### src/rtl/note_pkg.sv
// rtl/note_pkg.sv - shared note constants, one-hot codes and period helpers
//
// Purpose: note frequencies C4..C5, the one-hot note codes shared with the
// DIP-switch tone generator, the detector state type and elaboration-time
// helpers for computing nominal tone periods.
// Ports: none (package).
package note_pkg;

    localparam int NUM_NOTES = 8;

    // Note frequencies in Hz, C4 up to C5
    localparam int unsigned FREQ_C4 = 261;
    localparam int unsigned FREQ_D4 = 293;
    localparam int unsigned FREQ_E4 = 329;
    localparam int unsigned FREQ_F4 = 349;
    localparam int unsigned FREQ_G4 = 392;
    localparam int unsigned FREQ_A4 = 440;
    localparam int unsigned FREQ_B4 = 493;
    localparam int unsigned FREQ_C5 = 523;

    // One-hot codes, identical to the generator's DIP-switch encoding
    localparam logic [7:0] NOTE_NONE = 8'b0000_0000;
    localparam logic [7:0] NOTE_C4   = 8'b0000_0001;
    localparam logic [7:0] NOTE_D4   = 8'b0000_0010;
    localparam logic [7:0] NOTE_E4   = 8'b0000_0100;
    localparam logic [7:0] NOTE_F4   = 8'b0000_1000;
    localparam logic [7:0] NOTE_G4   = 8'b0001_0000;
    localparam logic [7:0] NOTE_A4   = 8'b0010_0000;
    localparam logic [7:0] NOTE_B4   = 8'b0100_0000;
    localparam logic [7:0] NOTE_C5   = 8'b1000_0000;

    typedef enum logic {
        ST_IDLE    = 1'b0,
        ST_MEASURE = 1'b1
    } meas_state_t;

    function automatic int unsigned note_freq(input int idx);
        case (idx)
            0:       return FREQ_C4;
            1:       return FREQ_D4;
            2:       return FREQ_E4;
            3:       return FREQ_F4;
            4:       return FREQ_G4;
            5:       return FREQ_A4;
            6:       return FREQ_B4;
            default: return FREQ_C5;
        endcase
    endfunction

    function automatic logic [7:0] note_code(input int idx);
        case (idx)
            0:       return NOTE_C4;
            1:       return NOTE_D4;
            2:       return NOTE_E4;
            3:       return NOTE_F4;
            4:       return NOTE_G4;
            5:       return NOTE_A4;
            6:       return NOTE_B4;
            default: return NOTE_C5;
        endcase
    endfunction

    // Tone period in system clocks, truncated; only used at elaboration
    function automatic int unsigned nominal_period(input int unsigned sys_clk,
                                                   input int unsigned freq);
        return sys_clk / freq;
    endfunction

endpackage

### src/rtl/tone_sync_edge.sv
// rtl/tone_sync_edge.sv - 2-FF synchronizer with registered rising-edge pulse
//
// Purpose: brings the asynchronous tone input into the clk domain and emits a
// one-cycle pulse per rising edge, three clocks after the pad edge.
// Ports:
//   clk     in  system clock
//   rst     in  asynchronous active-high reset
//   tone_in in  asynchronous square wave
//   rise    out one-cycle rising-edge pulse
module tone_sync_edge (
    input  logic clk,
    input  logic rst,
    input  logic tone_in,
    output logic rise
);

    logic sync1;
    logic sync2;
    logic prev;

    always_ff @(posedge clk or posedge rst) begin
        if (rst) begin
            sync1 <= 1'b0;
            sync2 <= 1'b0;
            prev  <= 1'b0;
            rise  <= 1'b0;
        end else begin
            sync1 <= tone_in;
            sync2 <= sync1;
            prev  <= sync2;
            rise  <= sync2 & ~prev;
        end
    end

endmodule

### src/rtl/note_detector.sv
// rtl/note_detector.sv - tone period measurement and C4..C5 note classification
//
// Purpose: measures the clk-cycle period between rising edges of tone_in,
// classifies it against per-note tolerance windows and reports a confirmed
// note as a one-hot code.
// Ports:
//   clk         in  system clock
//   rst         in  asynchronous active-high reset
//   tone_in     in  asynchronous square-wave input
//   note_onehot out detected note (bit0=C4 .. bit7=C5), 0 = none
//   note_valid  out note_onehot is nonzero
//   note_change out one-cycle pulse when note_onehot changes
//   period      out last measured period in clk cycles
module note_detector
    import note_pkg::*;
#(
    parameter int SYS_CLK   = 100000000,
    parameter int CNT_W     = 20,
    parameter int TOL_SHIFT = 6,
    parameter int CONFIRM   = 2
) (
    input  logic             clk,
    input  logic             rst,
    input  logic             tone_in,
    output logic [7:0]       note_onehot,
    output logic             note_valid,
    output logic             note_change,
    output logic [CNT_W-1:0] period
);

    localparam logic [CNT_W-1:0] CNT_MAX = '1;
    localparam int               MW      = $clog2(CONFIRM + 1);
    localparam logic [MW-1:0]    CONF_M  = MW'(CONFIRM);

    logic rise;

    tone_sync_edge u_sync (
        .clk     (clk),
        .rst     (rst),
        .tone_in (tone_in),
        .rise    (rise)
    );

    meas_state_t      state;
    meas_state_t      state_next;
    logic [CNT_W-1:0] count;
    logic             saturated;
    logic             cnt_start;
    logic             cnt_inc;
    logic             latch;
    logic             sat_clear;
    logic             period_upd;

    // A stopped or sub-audible tone lets the counter run to all ones
    assign saturated = (state == ST_MEASURE) && (count == CNT_MAX);

    always_ff @(posedge clk or posedge rst) begin
        if (rst) begin
            state <= ST_IDLE;
        end else begin
            state <= state_next;
        end
    end

    always_comb begin
        state_next = state;
        case (state)
            ST_IDLE:    if (rise)      state_next = ST_MEASURE;
            ST_MEASURE: if (saturated) state_next = ST_IDLE;
            default:                   state_next = ST_IDLE;
        endcase
    end

    // Saturation outranks a coincident rise
    always_comb begin
        cnt_start = 1'b0;
        cnt_inc   = 1'b0;
        latch     = 1'b0;
        sat_clear = 1'b0;
        case (state)
            ST_IDLE: cnt_start = rise;
            ST_MEASURE: begin
                if (saturated) begin
                    sat_clear = 1'b1;
                end else if (rise) begin
                    latch = 1'b1;
                end else begin
                    cnt_inc = 1'b1;
                end
            end
            default: ;
        endcase
    end

    // count restarts at 1 so that a latched value is the exact edge spacing
    always_ff @(posedge clk or posedge rst) begin
        if (rst) begin
            count <= '0;
        end else if (sat_clear) begin
            count <= '0;
        end else if (cnt_start || latch) begin
            count <= CNT_W'(1);
        end else if (cnt_inc) begin
            count <= count + CNT_W'(1);
        end
    end

    always_ff @(posedge clk or posedge rst) begin
        if (rst) begin
            period     <= '0;
            period_upd <= 1'b0;
        end else begin
            period_upd <= latch;
            if (latch) begin
                period <= count;
            end
        end
    end

    // Tolerance windows, fixed at elaboration
    logic [NUM_NOTES-1:0] class_hit;

    for (genvar i = 0; i < NUM_NOTES; i++) begin : g_win
        localparam int unsigned      NOM = nominal_period(SYS_CLK, note_freq(i));
        localparam logic [CNT_W-1:0] LO  = CNT_W'(NOM - (NOM >> TOL_SHIFT));
        localparam logic [CNT_W-1:0] HI  = CNT_W'(NOM + (NOM >> TOL_SHIFT));
        assign class_hit[i] = (period >= LO) && (period <= HI);
    end

    logic [7:0] note_class;

    always_comb begin
        note_class = NOTE_NONE;
        for (int i = 0; i < NUM_NOTES; i++) begin
            if (class_hit[i]) begin
                note_class = note_class | note_code(i);
            end
        end
    end

    // Confirmation: CONFIRM identical classes in a row, "none" included
    logic [7:0]    candidate;
    logic [MW-1:0] match_cnt;
    logic [7:0]    cand_next;
    logic [MW-1:0] match_next;
    logic          take;

    always_comb begin
        cand_next  = candidate;
        match_next = match_cnt;
        if (note_class == candidate) begin
            if (match_cnt != CONF_M) begin
                match_next = match_cnt + MW'(1);
            end
        end else begin
            cand_next  = note_class;
            match_next = MW'(1);
        end
    end

    assign take = (match_next == CONF_M) && (cand_next != note_onehot);

    always_ff @(posedge clk or posedge rst) begin
        if (rst) begin
            candidate   <= NOTE_NONE;
            match_cnt   <= '0;
            note_onehot <= NOTE_NONE;
            note_change <= 1'b0;
        end else if (sat_clear) begin
            candidate   <= NOTE_NONE;
            match_cnt   <= '0;
            note_onehot <= NOTE_NONE;
            note_change <= |note_onehot;
        end else if (period_upd) begin
            candidate   <= cand_next;
            match_cnt   <= match_next;
            note_change <= take;
            if (take) begin
                note_onehot <= cand_next;
            end
        end else begin
            note_change <= 1'b0;
        end
    end

    assign note_valid = |note_onehot;

endmodule

### config.mk
export PLATFORM = asap7
export DESIGN_NAME = note_detector
export DESIGN_NICKNAME = d
export VERILOG_FILES = /design/src/rtl/note_pkg.sv /design/src/rtl/tone_sync_edge.sv /design/src/rtl/note_detector.sv
export SDC_FILE = /design/constraint.sdc
export NUM_CORES = 1
export LEC_CHECK = 0
export BUFFER_PORTS_ARGS = -buffer_cell BUFx3_ASAP7_75t_R
export CAP_MARGIN = 30
export CORE_UTILIZATION = 56
export CORNER = TC
export DETAILED_ROUTE_END_ITERATION = 12
export PLACE_DENSITY_LB_ADDON = 0.15
export SYNTH_ARGS = -nofsm -noshare
export SYNTH_HDL_FRONTEND = slang
export SYNTH_SLANG_ARGS = --single-unit
export TNS_END_PERCENT = 30
### constraint.sdc
# times in ps, capacitances in fF
create_clock -name clk -period 460 [get_ports clk]
set_clock_uncertainty 5 [all_clocks]
set_input_delay 23 -clock clk [delete_from_list [all_inputs] [get_ports clk]]
set_output_delay 23 -clock clk [all_outputs]
set_load 3 [all_outputs]
### asap7_excerpts/config.mk
# Excerpt of asap7/config.mk
# A value set with ?= is a default, which the design's own settings replace.
export DONT_USE_CELLS          = *x1p*_ASAP7* *xp*_ASAP7*
export DONT_USE_CELLS          += SDF* ICG*
export IO_PLACER_H             ?= M4
export IO_PLACER_V             ?= M5
export PLACE_DENSITY ?= 0.60
export MIN_ROUTING_LAYER       ?= M2
export MIN_CLK_ROUTING_LAYER   ?= M4
export MAX_ROUTING_LAYER       ?= M7
### asap7_excerpts/tech.lef
# Excerpt of asap7/lef/asap7_tech_1x_201209.lef
LAYER M1
  TYPE ROUTING ;
  DIRECTION VERTICAL ;
  PITCH 0.036 ;
  WIDTH 0.018 ;
END M1
LAYER M2
  TYPE ROUTING ;
  DIRECTION HORIZONTAL ;
  WIDTH 0.018 ;
  PITCH 0.045 0.036 ;
END M2
LAYER M3
  TYPE ROUTING ;
  DIRECTION VERTICAL ;
  PITCH 0.036 ;
  WIDTH 0.018 ;
END M3
LAYER M4
  TYPE ROUTING ;
  DIRECTION HORIZONTAL ;
  PITCH 0.048 ;
  WIDTH 0.024 ;
END M4
LAYER M5
  TYPE ROUTING ;
  DIRECTION VERTICAL ;
  PITCH 0.048 ;
  WIDTH 0.024 ;
END M5
LAYER M6
  TYPE ROUTING ;
  DIRECTION HORIZONTAL ;
  PITCH 0.064 ;
  WIDTH 0.032 ;
END M6
LAYER M7
  TYPE ROUTING ;
  DIRECTION VERTICAL ;
  PITCH 0.064 ;
  WIDTH 0.032 ;
  TYPE ROUTING ;
  DIRECTION VERTICAL ;
END M7
# Excerpt of asap7/lef/asap7sc7p5t_28_R_1x_220121a.lef
SITE asap7sc7p5t
  CLASS CORE ;
  SIZE 0.054 BY 0.270 ;
END asap7sc7p5t
### asap7_excerpts/setRC.tcl
# Excerpt of asap7/setRC.tcl
# kohm/um and fF/um, for estimates until the routed wires are extracted.
set_layer_rc -layer M2 -resistance 4.62311E-02 -capacitance 1.84542E-01
set_layer_rc -layer M3 -resistance 3.63251E-02 -capacitance 1.53955E-01
set_layer_rc -layer M4 -resistance 2.03083E-02 -capacitance 1.89434E-01
set_layer_rc -layer M5 -resistance 1.93005E-02 -capacitance 1.71593E-01
set_layer_rc -layer M6 -resistance 1.18619E-02 -capacitance 1.76146E-01
set_layer_rc -layer M7 -resistance 1.25311E-02 -capacitance 1.47030E-01
set_wire_rc -signal -resistance 3.23151E-02 -capacitance 1.73323E-01
set_wire_rc -clock -resistance 5.13971E-02 -capacitance 1.44549E-01
### asap7_excerpts/cells.lib
/* Parts of the Liberty data used for synthesis and timing (excerpt, values as in the source). It
   holds, for a selection of cell families, the type with the most instances after synthesis (run
   1). Some cells of the worst setup path after synthesis (run 1) are included. Some of that path's
   arcs have their delay table, with only the index points near the path's slews and loads. Of an
   arc's conditions, only those that set its delay on the path are kept. The other tables are
   samples, cut to their first index points. All files have the units and conditions of the first.
   Other cells, attributes and tables are omitted. */
/* asap7/lib/NLDM/asap7sc7p5t_AO_RVT_TT_nldm_211120.lib.gz */
library (asap7sc7p5t_AO_RVT_TT_nldm_211120) {
  delay_model : table_lookup;
  capacitive_load_unit (1,ff);
  leakage_power_unit : "1pW";
  time_unit : "1ps";
  voltage_unit : "1V";
  nom_temperature : 25;
  nom_voltage : 0.7;
  operating_conditions (PVT_0P7V_25C) {
    process : 1;
    temperature : 25;
    voltage : 0.7;
  }
  lu_table_template (delay_template_7x7_x1) {
    variable_1 : input_net_transition;
    variable_2 : total_output_net_capacitance;
  }
  cell (AOI21x1_ASAP7_75t_R) {
    area : 0.11664;
    pin (Y) {
      direction : output;
      function : "(!A1 * !B) + (!A2 * !B)";
      max_capacitance : 23.04;
      timing () {
        related_pin : "A2";
        timing_sense : negative_unate;
        timing_type : combinational;
        cell_rise (delay_template_7x7_x1) {
          index_1 ("10, 20");
          index_2 ("0.36, 0.72");
          values ( \
            "10.205, 11.6247", \
            "12.4691, 14.1163" \
          );
        }
      }
    }
    pin (A1) {
      direction : input;
      capacitance : 1.11252;
      rise_capacitance : 1.09883;
      fall_capacitance : 1.11252;
    }
    pin (A2) {
      direction : input;
      capacitance : 0.963289;
      rise_capacitance : 0.963289;
      fall_capacitance : 0.962465;
    }
    pin (B) {
      direction : input;
      capacitance : 1.13437;
      rise_capacitance : 1.13437;
      fall_capacitance : 1.1324;
    }
  }
}
/* asap7/lib/NLDM/asap7sc7p5t_INVBUF_RVT_TT_nldm_220122.lib.gz */
library (asap7sc7p5t_INVBUF_RVT_TT_nldm_211120) {
  lu_table_template (delay_template_7x7_x1) {
    variable_1 : input_net_transition;
    variable_2 : total_output_net_capacitance;
  }
  cell (BUFx2_ASAP7_75t_R) {
    area : 0.0729;
    pin (Y) {
      direction : output;
      function : "A";
      max_capacitance : 92.16;
      timing () {
        related_pin : "A";
        timing_sense : positive_unate;
        timing_type : combinational;
        cell_fall (delay_template_7x7_x1) {
          index_1 ("10, 20, 40");
          index_2 ("1.44, 2.88, 5.76, 11.52");
          values ( \
            "20.1543, 23.2247, 28.4881, 38.1668", \
            "23.8343, 26.8191, 32.0155, 41.7962", \
            "30.2713, 33.4216, 38.7057, 48.4234" \
          );
        }
      }
    }
    pin (A) {
      direction : input;
      capacitance : 0.534279;
      rise_capacitance : 0.534279;
      fall_capacitance : 0.53423;
    }
  }
  cell (INVx1_ASAP7_75t_R) {
    area : 0.04374;
    leakage_power () {
      value : 51.1588;
    }
    pin (Y) {
      direction : output;
      function : "!A";
      max_capacitance : 46.08;
      timing () {
        related_pin : "A";
        timing_sense : negative_unate;
        timing_type : combinational;
        cell_fall (delay_template_7x7_x1) {
          index_1 ("20, 40");
          index_2 ("2.88, 5.76, 11.52");
          values ( \
            "18.4017, 27.697, 46.399", \
            "24.5832, 35.049, 53.655" \
          );
        }
      }
    }
    pin (A) {
      direction : input;
      capacitance : 0.619928;
      rise_capacitance : 0.619928;
      fall_capacitance : 0.619647;
    }
  }
}
/* asap7/lib/NLDM/asap7sc7p5t_OA_RVT_TT_nldm_211120.lib.gz */
library (asap7sc7p5t_OA_RVT_TT_nldm_211120) {
  power_lut_template (power_template_7x7_x1) {
    variable_1 : input_transition_time;
    variable_2 : total_output_net_capacitance;
  }
  cell (OA21x2_ASAP7_75t_R) {
    area : 0.10206;
    leakage_power () {
      value : 177.822;
    }
    pin (Y) {
      direction : output;
      function : "(A1 * B) + (A2 * B)";
      max_capacitance : 92.16;
      internal_power () {
        related_pin : "B";
        when : "(!A1 * A2)";
        rise_power (power_template_7x7_x1) {
          index_1 ("5, 10, 20");
          index_2 ("1.44, 2.88");
          values ( \
            "0.171632, 0.179926", \
            "0.167973, 0.176017", \
            "0.163838, 0.167562" \
          );
        }
      }
    }
    pin (A1) {
      direction : input;
      capacitance : 0.554684;
      rise_capacitance : 0.547145;
      fall_capacitance : 0.554684;
    }
    pin (A2) {
      direction : input;
      capacitance : 0.584891;
      rise_capacitance : 0.583924;
      fall_capacitance : 0.584891;
    }
    pin (B) {
      direction : input;
      capacitance : 0.572654;
      rise_capacitance : 0.572654;
      fall_capacitance : 0.565111;
    }
  }
}
/* asap7/lib/NLDM/asap7sc7p5t_SEQ_RVT_TT_nldm_220123.lib */
library (asap7sc7p5t_SEQ_RVT_TT_nldm_220123) {
  lu_table_template (delay_template_7x7) {
    variable_1 : input_net_transition;
    variable_2 : total_output_net_capacitance;
  }
  power_lut_template (passive_power_template_7x1) {
    variable_1 : input_transition_time;
  }
  cell (DFFASRHQNx1_ASAP7_75t_R) {
    area : 0.37908;
    leakage_power () {
      value : 288.555;
    }
    pin (QN) {
      direction : output;
      function : "IQN";
      max_capacitance : 46.08;
      timing () {
        related_pin : "CLK";
        timing_sense : non_unate;
        timing_type : rising_edge;
        cell_rise (delay_template_7x7) {
          index_1 ("5, 10");
          index_2 ("1.44, 2.88");
          values ( \
            "56.4726, 65.0016", \
            "58.1956, 66.7304" \
          );
        }
      }
    }
    pin (CLK) {
      direction : input;
      capacitance : 0.462899;
      rise_capacitance : 0.462899;
      fall_capacitance : 0.461096;
      internal_power () {
        when : "(!D * !RESETN * !SETN * !QN)";
        rise_power (passive_power_template_7x1) {
          index_1 ("5, 10, 20");
          values ( \
            "0.267014, 0.264108, 0.259228" \
          );
        }
      }
    }
    pin (D) {
      direction : input;
      capacitance : 0.561679;
      rise_capacitance : 0.561679;
      fall_capacitance : 0.558755;
    }
    pin (RESETN) {
      direction : input;
      capacitance : 0.73979;
      rise_capacitance : 0.73979;
      fall_capacitance : 0.737324;
    }
    pin (SETN) {
      direction : input;
      capacitance : 1.07945;
      rise_capacitance : 1.07724;
      fall_capacitance : 1.07945;
    }
    ff (IQN,IQNN) {
      clear : "!SETN";
      clocked_on : "CLK";
      next_state : "!D";
      preset : "!RESETN";
    }
  }
}
/* asap7/lib/NLDM/asap7sc7p5t_SIMPLE_RVT_TT_nldm_211120.lib.gz */
library (asap7sc7p5t_SIMPLE_RVT_TT_nldm_211120) {
  lu_table_template (delay_template_7x7_x1) {
    variable_1 : input_net_transition;
    variable_2 : total_output_net_capacitance;
  }
  cell (NAND2x1_ASAP7_75t_R) {
    area : 0.08748;
    leakage_power () {
      value : 91.2355;
    }
    pin (Y) {
      direction : output;
      function : "(!A) + (!B)";
      max_capacitance : 46.08;
    }
    pin (A) {
      direction : input;
      capacitance : 0.990183;
      rise_capacitance : 0.990183;
      fall_capacitance : 0.953971;
    }
    pin (B) {
      direction : input;
      capacitance : 0.990331;
      rise_capacitance : 0.988843;
      fall_capacitance : 0.990331;
    }
  }
  cell (OR3x1_ASAP7_75t_R) {
    area : 0.08748;
    pin (Y) {
      direction : output;
      function : "(A) + (B) + (C)";
      max_capacitance : 46.08;
      timing () {
        related_pin : "B";
        timing_sense : positive_unate;
        timing_type : combinational;
        cell_fall (delay_template_7x7_x1) {
          index_1 ("20, 40, 80");
          index_2 ("0.72, 1.44, 2.88");
          values ( \
            "30.9661, 34.5532, 40.4876", \
            "35.4464, 39.0772, 45.0603", \
            "42.1911, 46.0072, 52.2006" \
          );
        }
      }
    }
    pin (A) {
      direction : input;
      capacitance : 0.591509;
      rise_capacitance : 0.591509;
      fall_capacitance : 0.589412;
    }
    pin (B) {
      direction : input;
      capacitance : 0.553062;
      rise_capacitance : 0.541743;
      fall_capacitance : 0.553062;
    }
    pin (C) {
      direction : input;
      capacitance : 0.553348;
      rise_capacitance : 0.540973;
      fall_capacitance : 0.553348;
    }
  }
  cell (XNOR2x2_ASAP7_75t_R) {
    area : 0.16038;
    pin (Y) {
      direction : output;
      function : "(A * B) + (!A * !B)";
      max_capacitance : 92.16;
      timing () {
        related_pin : "B";
        timing_sense : negative_unate;
        timing_type : combinational;
        when : "!A";
        cell_fall (delay_template_7x7_x1) {
          index_1 ("40, 80");
          index_2 ("1.44, 2.88");
          values ( \
            "42.1618, 45.8018", \
            "47.7911, 51.4048" \
          );
        }
      }
    }
    pin (A) {
      direction : input;
      capacitance : 0.972655;
      rise_capacitance : 0.968393;
      fall_capacitance : 0.972655;
    }
    pin (B) {
      direction : input;
      capacitance : 0.940348;
      rise_capacitance : 0.940348;
      fall_capacitance : 0.83577;
    }
  }
}
### Yosys cells after proc, flatten, opt, wreduce, memory -nomap -nowiden

Index checks and enable logic that the tools add are counted.

* $add $sub $neg: 2
* muxes and demuxes: 34
* equality and inequality tests: 5
* order comparisons: 16
* bitwise operators: 3
* reduce and logical (&&, ||, !) cells: 16

Operator list (count)
* $ge A20 B18 Y1 const B: 4
* $ge A20 B19 Y1 const B: 4
* $le A20 B18 Y1 const B: 4
* $le A20 B19 Y1 const B: 4
* $mux W20: 3
* $mux W8: 7
* $add A20 B1 Y20 const B: 1
* $eq A20 B20 Y1 const B: 1
* $mux W1: 13
* $logic_and A1 B1 Y1: 10
* $mux W2: 5
* $eq A8 B8 Y1: 1
* $ne A8 B8 Y1: 1
* $reduce_or A8 Y1: 1
* $mux W7: 1
* $mux W6: 1
* $mux W5: 1
* $mux W4: 1
* $reduce_bool A2 Y1: 2
* $mux W3: 1
* $reduce_bool A3 Y1: 1
* $add A2 B1 Y2 const B: 1
* $eq A2 B2 Y1 const B: 1
* $ne A2 B2 Y1 const B: 1
* other kinds (5): 6

* flip-flop bits (word level): 65
* logic and storage cells: 88

### Logic depth before layout (Yosys ltp)

Gate-level depths: netlist (run 1).

* depth after elaboration: 17
* gate-level depth with buffers: 12

### By module

From an unflattened synthesis (run 1), not the netlist that was laid out.

* cell total of the unflattened synthesis: 472
* area total of the unflattened synthesis: 64.094 um2

Modules (own cells, without submodules)
* note_detector: sequential area each 23.124 um2, area an instance 62.169 um2, cells an instance 462, times used 1
* tone_sync_edge: sequential area each 1.516 um2, area an instance 1.925 um2, cells an instance 10, times used 1

### Least setup slack after synthesis (run 1)

No wires, ideal clock.

* kind: register to register
* start point: register period[13]
* end point: register note_onehot[2]
* data required time: 426.7 ps
* setup slack: -3.4 ps
* stages on the path, launching flop included: 12
* data arrival time: 430.1 ps
* path through: DFFASRHQNx1 > BUFx3 > INVx1 > OR3x1 > OR4x1 > AOI221x1 > XNOR2x2 > OR5x1 > OR3x1 > BUFx2 > OR3x1 > AOI21x1

* word-level cells in the longest chain between the ends: 16
* elaborated cells between the ends (all ways): 43
* classes of those cells: order compare: 16; eq/ne: 3; mux: 13; reduce/logical: 11

RTL lines
* start, declared: line note_detector.sv:28 `output logic [CNT_W-1:0] period`
* start signal, assigned: line note_detector.sv:115 `period <= count;`
* $ge A20 B19 Y1 or $le A20 B19 Y1 (tied branches): line note_detector.sv:127 `assign class_hit[i] = (period >= LO) && (period <= HI);`
* $logic_and A1 B1 Y1: line note_detector.sv:127
* $mux W1: line note_detector.sv:135 `if (class_hit[i]) begin`
* $mux W2: line note_detector.sv:135
* $mux W3: line note_detector.sv:135
* $mux W4: line note_detector.sv:135
* $mux W5: line note_detector.sv:135
* $mux W6: line note_detector.sv:135
* $mux W7: line note_detector.sv:135
* $mux W8 *: line note_detector.sv:135
* $eq A8 B8 Y1: line note_detector.sv:151 `if (note_class == candidate) begin`
* $mux W8 or $mux W2 (tied branches): line note_detector.sv:151
* $ne A8 B8 Y1 or $eq A2 B2 Y1 (tied branches): line note_detector.sv:161 `assign take = (match_next == CONF_M) && (cand_next != note_onehot);`
* $logic_and A1 B1 Y1: line note_detector.sv:161
* $reduce_bool A2 Y1 (no line)
* $reduce_and A2 Y1 (no line)
* end signal, assigned: line note_detector.sv:179 `note_onehot <= cand_next;`
* end, declared: line note_detector.sv:25 `output logic [7:0] note_onehot,`

Every way passes the cells marked *; elsewhere a longest branch is shown, timed or not. The select of a mux whose other input is x is not followed.
A chain may end at the register's enable or synchronous reset.

### Worst setup path after layout (run 1)

* start point: register period[17]
* end point: register note_onehot[5]

Same word-level chain as after synthesis.

### Cells and area after synthesis (run 1), for the excerpt's cell types

Instances and area
* DFFASRHQNx1: count 65, total area 24.640 um2
* OA21x2: count 44, total area 4.491 um2
* INVx1: count 43, total area 1.881 um2
* NAND2x1: count 42, total area 3.674 um2
* OR3x1: count 26, total area 2.274 um2
* BUFx2: count 23, total area 1.677 um2
* XNOR2x2: count 18, total area 2.887 um2
* AOI21x1: count 8, total area 0.933 um2
* other types (34): count 231, total area 24.903 um2
* total: count 500, total area 67.360 um2

### Cell delays on the worst setup path before layout (run 1)

No wires, ideal clock.

* kind: register to register
* clock arrival at the launching flip-flop: 0.0 ps

Arc by arc
* DFFASRHQNx1: arc CLK->QN, edges rise->rise, input slew 0.0 ps, fanout 3, load 2.14 fF, arc delay 58.9 ps, arrival at the output 58.9 ps
* BUFx3: arc A->Y, edges rise->rise, input slew 32.6 ps, fanout 10, load 6.27 fF, arc delay 31.0 ps, arrival at the output 89.9 ps
* INVx1: arc A->Y, edges rise->fall, input slew 22.9 ps, fanout 5, load 5.11 fF, arc delay 26.6 ps, arrival at the output 116.5 ps
* OR3x1: arc B->Y, edges fall->fall, input slew 37.4 ps, fanout 4, load 2.72 fF, arc delay 43.8 ps, arrival at the output 160.4 ps
* OR4x1: arc A->Y, edges fall->fall, input slew 25.4 ps, fanout 1, load 0.88 fF, arc delay 37.3 ps, arrival at the output 197.7 ps
* AOI221x1: arc B1->Y, edges fall->rise, input slew 15.3 ps, fanout 5, load 3.98 fF, arc delay 34.9 ps, arrival at the output 232.6 ps
* XNOR2x2: arc B->Y, edges rise->fall, input slew 61.6 ps, fanout 1, load 0.47 fF, arc delay 42.8 ps, arrival at the output 275.3 ps
* OR5x1: arc B->Y, edges fall->fall, input slew 9.6 ps, fanout 3, load 2.38 fF, arc delay 50.5 ps, arrival at the output 325.9 ps
* OR3x1: arc B->Y, edges fall->fall, input slew 28.1 ps, fanout 1, load 0.53 fF, arc delay 31.9 ps, arrival at the output 357.7 ps
* BUFx2: arc A->Y, edges fall->fall, input slew 11.0 ps, fanout 9, load 5.15 fF, arc delay 27.7 ps, arrival at the output 385.4 ps
* OR3x1: arc C->Y, edges fall->fall, input slew 21.7 ps, fanout 1, load 0.96 fF, arc delay 32.7 ps, arrival at the output 418.1 ps
* AOI21x1: arc A2->Y, edges fall->rise, input slew 14.0 ps, fanout 1, load 0.56 fF, arc delay 12.0 ps, arrival at the output 430.1 ps

* data arrival time: 430.1 ps
* data required time: 426.7 ps
* setup slack: -3.4 ps

==> results.ini, run 1 <==
[synthesis]
synthesis.area_um2 = 67.36
synth_top_cell_area_share_pct = 36.58
yosysUniqueCellTypes = 42
async_flop_share_pct = 100.0
synth_top_area_cell = DFFASRHQNx1
seq_area_frac_synth_pct = 36.58
synth_flop_cell = DFFASRHQNx1
ys_ff_latch = 65
yosys-top-cells-area = DFFASRHQNx1, OA21x2, NAND2x1, XNOR2x2, AND2x2
yosys_warnings = 1
syn_area_per_cell_um2 = 0.1347
synthCells = 500

[cts]
clk_latency_ps = 62
clockBufferDepth = 2
numCtsBuffers = 9
cts_tree = built
cts_max_level = 3
cts.sinks = 65
cts_root_buf = BUFx4
clk_pin_slew_worst_paths_ps = 20

[timing]
rsz0062_at_grt = no
finalMaxSlewViolations = 0
slew_headroom_pct = 52.61
finalSetupViolations = 0
fin_crit_sh_pct = 98.21
clock.fmax_ghz = 2.214
final_hold_viol_count = 0
worstMarginPinSlew_ps = 151.6
timing.final.crit_period_ps = 451.7

[cells_and_area]
area_delta_synth_final_pct = 19.31
final_area_um2 = 80.37
final_common_cell = BUFx3
drive_above_1_share_pct = 38.07
layout.nets = 640
final_cell_mix = BUFx3, DFFASRHQNx1, TIEHIx1
antenna-diode-count = 0

[place]
place_area_um2 = 77.49
globalplace.congestion = 0.6530
hpwlAfterDp_mm = 1.119
portBuffers = 32

[route]
drc = 0
ant_nets = 0
drt-pass1-iter-count = 4
wl_mm = 1.425
wire_per_inst_um = 1.976
vias_per_cell = 7.309
num_vias = 5270
detail_route.iter0.violations = 177

[die]
die_x_um = 12.97
die_area_um2 = 168.1
core.rowCount = 40
chipHeight_um = 12.97
ioPinCount = 33
initial_core_util_pct = 57.18
design.core.area_um2 = 117.8

[worst_setup_path]
worst_setup_path_end_kind = register
cp.required_ps = 499
r2r-end = note_onehot[5]
cp-startpoint = period[17]
cp-endpoint = note_onehot[5]
cp-start-kind = register
critPathMaxFanout = 9
rr_worst_depth = 10
reg2reg_slack_ps = 8
critPathArrivalTime_ps = 491
r2r-start = period[17]
path_class = reg2reg

[power_and_ir_drop]
power.total_uw = 589.8
p_leak_nw = 61.21
power_density_mw_per_mm2 = 7340
peakVddDrop_v = 0.003612

[grt]
grt_max_degree = 41
grt_overflow = 0
grt_pass1_vias = 4724
grt_first_pass_wirelength_mm = 2.293
grt.total_usage_pct = 10.57

[flow_run]
drv_cap = 0

[worst_hold_path]
hold_class = in2reg

[run_status]
status = finished clean

cell type report:
cell class / count / area, µm²
clock buffers: 13 / 1.443
clock inverters: 2 / 0.1458
fillers: 630 / 37.44
inverters: 44 / 1.968
multi-input cells: 358 / 38.37
flip-flops and latches: 65 / 24.64
well taps: 80 / 2.333
tie cells: 65 / 2.843
repair buffers: 94 / 8.617
state kept, by name, indices dropped and copies added, names as in the netlist:
register      flops
candidate         8
note_onehot       8
note_change       1
u_sync.rise       1
count            20
period           20
state             1
u_sync.sync2      1
match_cnt         2
u_sync.sync1      1
period_upd        1
u_sync.prev       1
repair_timing:
action | 4_1_cts | 5_1_grt
setup buffers | 1 | 6
setup endpoints to repair | 3 | 9
gates resized for setup | 0 | 2
hold buffers | 4 | 1
endpoints found under the hold margin | 35 | 2
metal layers:
| layer | vias to the layer above | global-route usage, % | routed length [µm] |
|---|---|---|---|
| M1 | 1978 | - | - |
| M2 | 2899 | 25.28 | 514 |
| M3 | 349 | 21.79 | 743 |
| M4 | 44 | 2.225 | 136 |
| M5 | 0 | 2.373 | 30 |
| M6 | 0 | 0 | 0 |
| M7 | - | 0 | 0 |
report_power, final:
group	leakage [nW]	total [mW]	internal [mW]	switching (mW)
Combinational	48.9	0.298	0.149	0.149
Sequential	10.4	0.178	0.152	0.0260
Clock	1.91	0.114	0.0573	0.0568
cells in the mapped netlist (12+ instances only):
library cell / count
AND2x2: 30
AND3x1: 24
AND4x1: 13
AO21x1: 24
BUFx2: 23
DFFASRHQNx1: 65
INVx1: 43
NAND2x1: 42
NOR2x1: 12
OA21x2: 44
OAI21x1: 15
OR2x2: 15
OR3x1: 26
OR4x1: 23
XNOR2x2: 18
logic make-up (layout without fill, tap and decap cells):
kind of cell / Yosys count / in the layout / synth area share, %
XOR/XNOR: 25 / 25 / 5.974
AO/OA/AOI/OAI: 118 / 118 / 19.98
AND/OR/NAND/NOR: 215 / 215 / 30.74
flip-flops: 65 / 65 / 36.58
other: 1 / 65 / 0.06494
buffers and inverters: 76 / 153 / 6.667
worst max-delay path, stage by stage, from the launching register on:
cell and delay, ps:
DFFASRHQNx1 76, BUFx3 32, NAND3x1 15, OR5x1 52, OR5x1 56, OA21x2 24, OR2x2 29, XNOR2x2 28
OR5x1 69, AO21x1 35, AOI21x1 12
worst min path at each step:
stage	from	to	slack (ps)	cells after the start
2_1_floorplan	tone_in	u_sync.sync1	8	0
3_3_place_gp	tone_in	u_sync.sync1	22	1
3_5_place_dp	tone_in	u_sync.sync1	22	1
4_1_cts	rst	u_sync.prev	2	3
5_1_grt	tone_in	u_sync.sync1	1	4
6_report	tone_in	u_sync.sync1	5	4
stage by stage:
stage	util [%]	setup WS, ps	hold slack (ps)	setup TNS (ps)	cells
floorplan	-	1.940	7.624	0	564
global placement	65.78	2.081	22.16	0	694
detailed placement	65.78	-3.989	22.13	-8.167	694
CTS	67.50	0.4315	2.431	0	714
global route	68.22	0.5315	1.341	0	721
finish	68.22	8.253	4.509	0	721
Power figures use the tool's default switching activity.
==> run 2: changes to the inputs <==
--- a/config.mk
+++ b/config.mk
@@ -7,7 +7,7 @@
 export LEC_CHECK = 0
 export BUFFER_PORTS_ARGS = -buffer_cell BUFx3_ASAP7_75t_R
 export CAP_MARGIN = 30
-export CORE_UTILIZATION = 56
+export CORE_UTILIZATION = 61
 export CORNER = TC
 export DETAILED_ROUTE_END_ITERATION = 12
 export PLACE_DENSITY_LB_ADDON = 0.15
==> constraint.sdc (replaced) <==
# times in ps, capacitances in fF
create_clock -name clk -period 470 [get_ports clk]
set_clock_uncertainty 5 [all_clocks]
set_input_delay 23.5 -clock clk [delete_from_list [all_inputs] [get_ports clk]]
set_output_delay 23.5 -clock clk [all_outputs]
set_load 3 [all_outputs]
==> run 2 against run 1 <==
Net effect: wire length fell by 0.49%; die area fell by 7.0%; critical endpoint is now note_onehot[2]; clock-buffer cell count did not move; non-clock buffer count fell by 3; clock power fell by 8%; fmax fell by 2.4%; worst hold slack improved by 9.9 ps; final cell count fell by 1.1%; critical path depth did not move.
==> results.ini, run 2 (synthesis results as in run 1) <==
[worst_setup_path]
worst_setup_path_end_kind = register
cp_slowest_cell = DFFASRHQNx1
path_buf_inv = 1
crit_path_frequent_cell = OR4x1
cp.required_ps = 509
path_class = reg2reg
cp-start-kind = register
path_delay_family = simple AND/OR/NAND/NOR gates
critPathMaxFanout = 9
path_cells = BUFx3 > OR4x1 > OA211x2 > OAI21x1 > AO22x2 > XNOR2x2 > OR4x1 > OR5x2 > AO21x1 > AOI21x1
critPathArrivalTime_ps = 502
slowest_delay_ps = 87

[place]
portBuffers = 32
place_area_um2 = 76.72
globalplace.congestion = 0.6769
hpwlAfterDp_mm = 1.091
dp_slack_ps = 10.11

[die]
die_area_um2 = 156.5
ioPinCount = 33
chipHeight_um = 12.51
design.core.area_um2 = 107.5
initial_core_util_pct = 62.67
core.rowCount = 38
die_x_um = 12.51

[grt]
grt_pass1_vias = 4657
grt_overflow = 0
grt_max_degree = 47
grt_first_pass_wirelength_mm = 2.246
grt.total_usage_pct = 11.28

[route]
vias_per_cell = 7.424
routed-wl-m4_um = 172
wl_mm = 1.418
num_vias = 5293
drt-m2-wl_um = 496
m3_wirelength_um = 702
drc = 0
ant_nets = 0
wire_per_inst_um = 1.989
drt-pass1-iter-count = 4
detail_route.iter0.violations = 122

[timing]
final_hold_viol_count = 0
slew_headroom_pct = 38.15
worstMarginPinSlew_ps = 197.9
clock.fmax_ghz = 2.160
fin_crit_sh_pct = 98.49
final.setup.worst_slack_ps = 7.096
timing.final.crit_period_ps = 462.9
finalSetupViolations = 0
finalMaxSlewViolations = 0

[cts]
cts.sinks = 65
cts_tree = built
numCtsBuffers = 9
clk_pin_slew_worst_paths_ps = 32
cts_root_buf = BUFx2
clockBufferDepth = 2
clk_latency_ps = 64
cts_max_level = 3

[cells_and_area]
drive_above_1_share_pct = 37.52
antenna-diode-count = 0
reg_top3 = count (20), period (20)
final_area_um2 = 79.45
final_common_cell = BUFx3
final_cell_mix = BUFx3, DFFASRHQNx1, TIEHIx1
area_delta_synth_final_pct = 17.94
post-route-util_pct = 73.91
layout.nets = 637
fill_cells = 568

[power_and_ir_drop]
seq_power_share_pct = 31.4
clkPwrFrac_pct = 18.5
p_sw_uw = 225.6
intPower_uw = 339.4
p_leak_nw = 60.00
power_switching_share_pct = 39.93
power_density_mw_per_mm2 = 7113
peakVddDrop_v = 0.002969
pwr-share-comb_pct = 50.0

[flow_run]
drv_cap = 0

[worst_hold_path]
hold_class = in2async

[run_status]
status = finished clean

run 2: cell count changes in the layout (fill, tap and decap cells not counted):
cell    delta
INVx2      -1
BUFx10     +2
INVx4      +1
BUFx3      -2
INVx3      -2
AND5x1     +1
BUFx6f     -3
OR5x2      +1
AND5x2     -1
BUFx4      -9
BUFx8      -1
OR5x1      -1
INVx1      +1
BUFx2     +10
run 2: path summary, 6_finish.rpt:
check / start / endpoint / slack (ps) / depth (start not counted)
setup / recovery: period[5] / note_onehot[2] / 7 / 10
max in group asynchronous: rst / period[12] / 330 / 4
setup reg to reg: period[5] / note_onehot[2] / 7 / 10
hold / removal: rst / u_sync.rise / 14 / 3
hold reg to reg: u_sync.sync1 / u_sync.sync2 / 42 / 1
min in group clk: tone_in / u_sync.sync1 / 17 / 5
run 2: through the flow:
stage	power, mW	TNS, ps	cells	hold slack [ps]
3_5_place_dp	0.4517	0	684	22.68
3_3_place_gp	0.4487	0	684	22.63
5_1_grt	0.5834	-4.399	713	9.837
4_1_cts	0.5550	0	703	13.47
6_report	0.5651	0	713	14.41
2_1_floorplan	0.3920	0	564	8.124
run 2: worst reg2reg max path: cells and delay by family (launching register included):
| family | cells | stage delay, ps |
|---|---|---|
| AO/OA/AOI/OAI | 5 | 127 |
| XOR/XNOR | 1 | 40 |
| AND/OR/NAND/NOR | 3 | 150 |
| flip-flops | 1 | 87 |
| buffers and inverters | 1 | 36 |
run 2: routing by layer:
layer,GRT usage [%],vias up
M7,0,-
M5,3.177,2
M2,27.36,2859
M6,0,0
M3,22.15,403
M4,2.708,57
M1,-,1972
run 2: layout make-up:
cell class / instances / area (µm²) / area share, %
Clock buffer: 13 / 1.341 / 1.688
Tie cell: 65 / 2.843 / 3.579
Inverter: 44 / 1.954 / 2.459
Multi-Input combinational cell: 358 / 38.21 / 48.10
Sequential cell: 65 / 24.64 / 31.01
Timing Repair Buffer: 91 / 8.150 / 10.26
Tap cell: 76 / 2.216 / 2.790
Clock inverter: 1 / 0.08748 / 0.1101
run 2: repair_timing:
item | CTS | global route
hold buffers | 5 | 0
setup endpoints to repair | 0 | 8
hold endpoints to repair | 46 | 0
gates resized for setup | 0 | 2
setup buffers | 0 | 10
run 2: power by group through the flow:
stage	Combinational (mW)	Clock, mW	Sequential [mW]
floorplan	0.220	0	0.172
global placement	0.266	0	0.183
detailed placement	0.268	0	0.184
CTS	0.270	0.106	0.180
global route	0.293	0.111	0.179
finish	0.283	0.105	0.178
==> run 3: changes to the inputs <==
--- a/config.mk
+++ b/config.mk
@@ -11,6 +11,7 @@
 export CORNER = TC
 export DETAILED_ROUTE_END_ITERATION = 12
 export PLACE_DENSITY_LB_ADDON = 0.15
+export REMOVE_ABC_BUFFERS = 1
 export SYNTH_ARGS = -nofsm -noshare
 export SYNTH_HDL_FRONTEND = slang
 export SYNTH_SLANG_ARGS = --single-unit
==> constraint.sdc (replaced) <==
# times in ps, capacitances in fF
create_clock -name clk -period 470 [get_ports clk]
set_clock_uncertainty 5 [all_clocks]
set_input_delay 0 -clock clk [delete_from_list [all_inputs] [get_ports clk]]
set_output_delay 0 -clock clk [all_outputs]
set_load 3 [all_outputs]
==> run 3 against run 2 <==
Net effect: clock-buffer cell count down 3; sequential power down 2%; utilization up 0.27 points; critical path type unchanged; via count up 1.7%.
==> results.ini, run 3 (synthesis results as in run 1) <==
[route]
drc = 0
wire_per_inst_um = 1.969
vias_per_cell = 7.497
drt-pass1-iter-count = 4
wl_mm = 1.414
ant_nets = 0
num_vias = 5383
detail_route.iter0.violations = 154

[die]
design.core.area_um2 = 107.5
core.rowCount = 38
initial_core_util_pct = 62.67
die_area_um2 = 156.5
die_x_um = 12.51
chipHeight_um = 12.51
ioPinCount = 33

[timing]
timing.final.crit_period_ps = 464.9
clock.fmax_ghz = 2.151
final_hold_viol_count = 0
finalMaxSlewViolations = 0
rsz0062_at_grt = no
fin_crit_sh_pct = 98.91
fin_tns_setup_ps = 0
finalSetupViolations = 0
worstMarginPinSlew_ps = 137.2
slew_headroom_pct = 57.13

[place]
hpwlAfterDp_mm = 1.083
dp_cells = 681
portBuffers = 32
globalplace.congestion = 0.6629

[cts]
cts_tree = built
numCtsBuffers = 9
clk_pin_slew_worst_paths_ps = 40
cts.sinks = 65
clockBufferDepth = 2
clk_latency_ps = 66
cts_max_level = 3
cts_root_buf = BUFx2

[cells_and_area]
area_delta_synth_final_pct = 18.38
final_cell_mix = BUFx3, DFFASRHQNx1, TIEHIx1
fill_cells = 564
reg_top3 = count (20), period (20)
antenna-diode-count = 0
layout.nets = 640
drive_above_1_share_pct = 38.16
final_cells = 718
final_common_cell = BUFx3

[worst_setup_path]
cp.required_ps = 510
reg2reg_slack_ps = 5
critPathArrivalTime_ps = 505
critPathMaxFanout = 9
worst_setup_path_end_kind = register
cp-start-kind = register
path_class = reg2reg

[power_and_ir_drop]
p_sw_uw = 234.7
clkPwrFrac_pct = 16.5
pwr-share-comb_pct = 52.2
seq_power_share_pct = 31.3
peakVddDrop_v = 0.003226
p_leak_nw = 60.02
power_switching_share_pct = 42.34
intPower_uw = 319.6
power_density_mw_per_mm2 = 6952

[grt]
grt_first_pass_wirelength_mm = 2.259
grt_pass1_vias = 4688
grt_overflow = 0
grt.total_usage_pct = 11.37
grt_max_degree = 35

[run_status]
status = finished clean

[flow_run]
drv_cap = 0

[worst_hold_path]
hold_class = in2reg

## run 3: path summary, 6_finish.rpt
| kind | start | to | cells past startpoint |
|---|---|---|---|
| worst min-delay path | tone_in | u_sync.sync1 | 6 |
| min in group asynchronous | rst | note_onehot[4] | 6 |
| max in group asynchronous | rst | period[10] | 6 |
| worst max register to register | period[6] | note_onehot[5] | 9 |
| worst min register to register | u_sync.sync1 | u_sync.sync2 | 1 |
| worst max-delay path | period[6] | note_onehot[5] | 9 |
## run 3: routing by layer
layer  share of wire [%]  wire length (µm)  global-route usage, %
M2                    35               489                  27.75
M3                    50               713                  22.75
M4                    12               163                  2.500
M5                   3.3                47                  2.719
M6                     0                 0                      0
M7                     0                 0                      0
## run 3: power groups by stage
stage / Sequential [mW] / Combinational [mW] / Clock, mW
3_5_place_dp: 0.184 / 0.266 / 0
2_1_floorplan: 0.190 / 0.189 / 0
4_1_cts: 0.177 / 0.273 / 0.0930
6_report: 0.174 / 0.289 / 0.0915
5_1_grt: 0.175 / 0.300 / 0.0980
3_3_place_gp: 0.182 / 0.263 / 0
## run 3: critical path, stage by stage, from the launching register on
cell and delay (ps):
DFFASRHQNx1 87, OR2x2 39, OR4x1 49, OR5x1 63, OA21x2 25, OR2x2 30, XNOR2x2 28, OR5x2 69
AO21x1 32, AOI21x1 12
## run 3: metrics by stage
step | power, mW | area, µm² | hold slack [ps] | setup slack, ps | util (%)
floorplan | 0.3790 | 67.61 | -15.38 | -62.44 | -
global placement | 0.4458 | 76.34 | -0.8752 | 5.302 | 71.03
detailed placement | 0.4494 | 76.34 | -0.7462 | 0.4231 | 71.03
CTS | 0.5428 | 78.72 | 4.247 | 2.420 | 73.24
global route | 0.5730 | 79.74 | 0.07168 | 0.6780 | 74.19
finish | 0.5544 | 79.74 | 7.266 | 5.109 | 74.19
## run 3: final cells by class
class                      instances  area (µm²)  area share, %
timing repair buffer              94       8.442          10.59
multi-input combinational        358       38.39          48.14
clock inverter                     6      0.5249         0.6583
sequential                        65       24.64          30.90
inverter                          44       1.954          2.450
clock buffer                      10      0.7290         0.9142
tap                               76       2.216          2.779
tie                               65       2.843          3.566
## run 3: repair_timing
item,CTS,global route
setup endpoints to repair,8,9
gates resized for setup,0,3
endpoints found under the hold margin,32,0
pin swaps,0,1
setup buffers,4,8
hold buffers,9,0
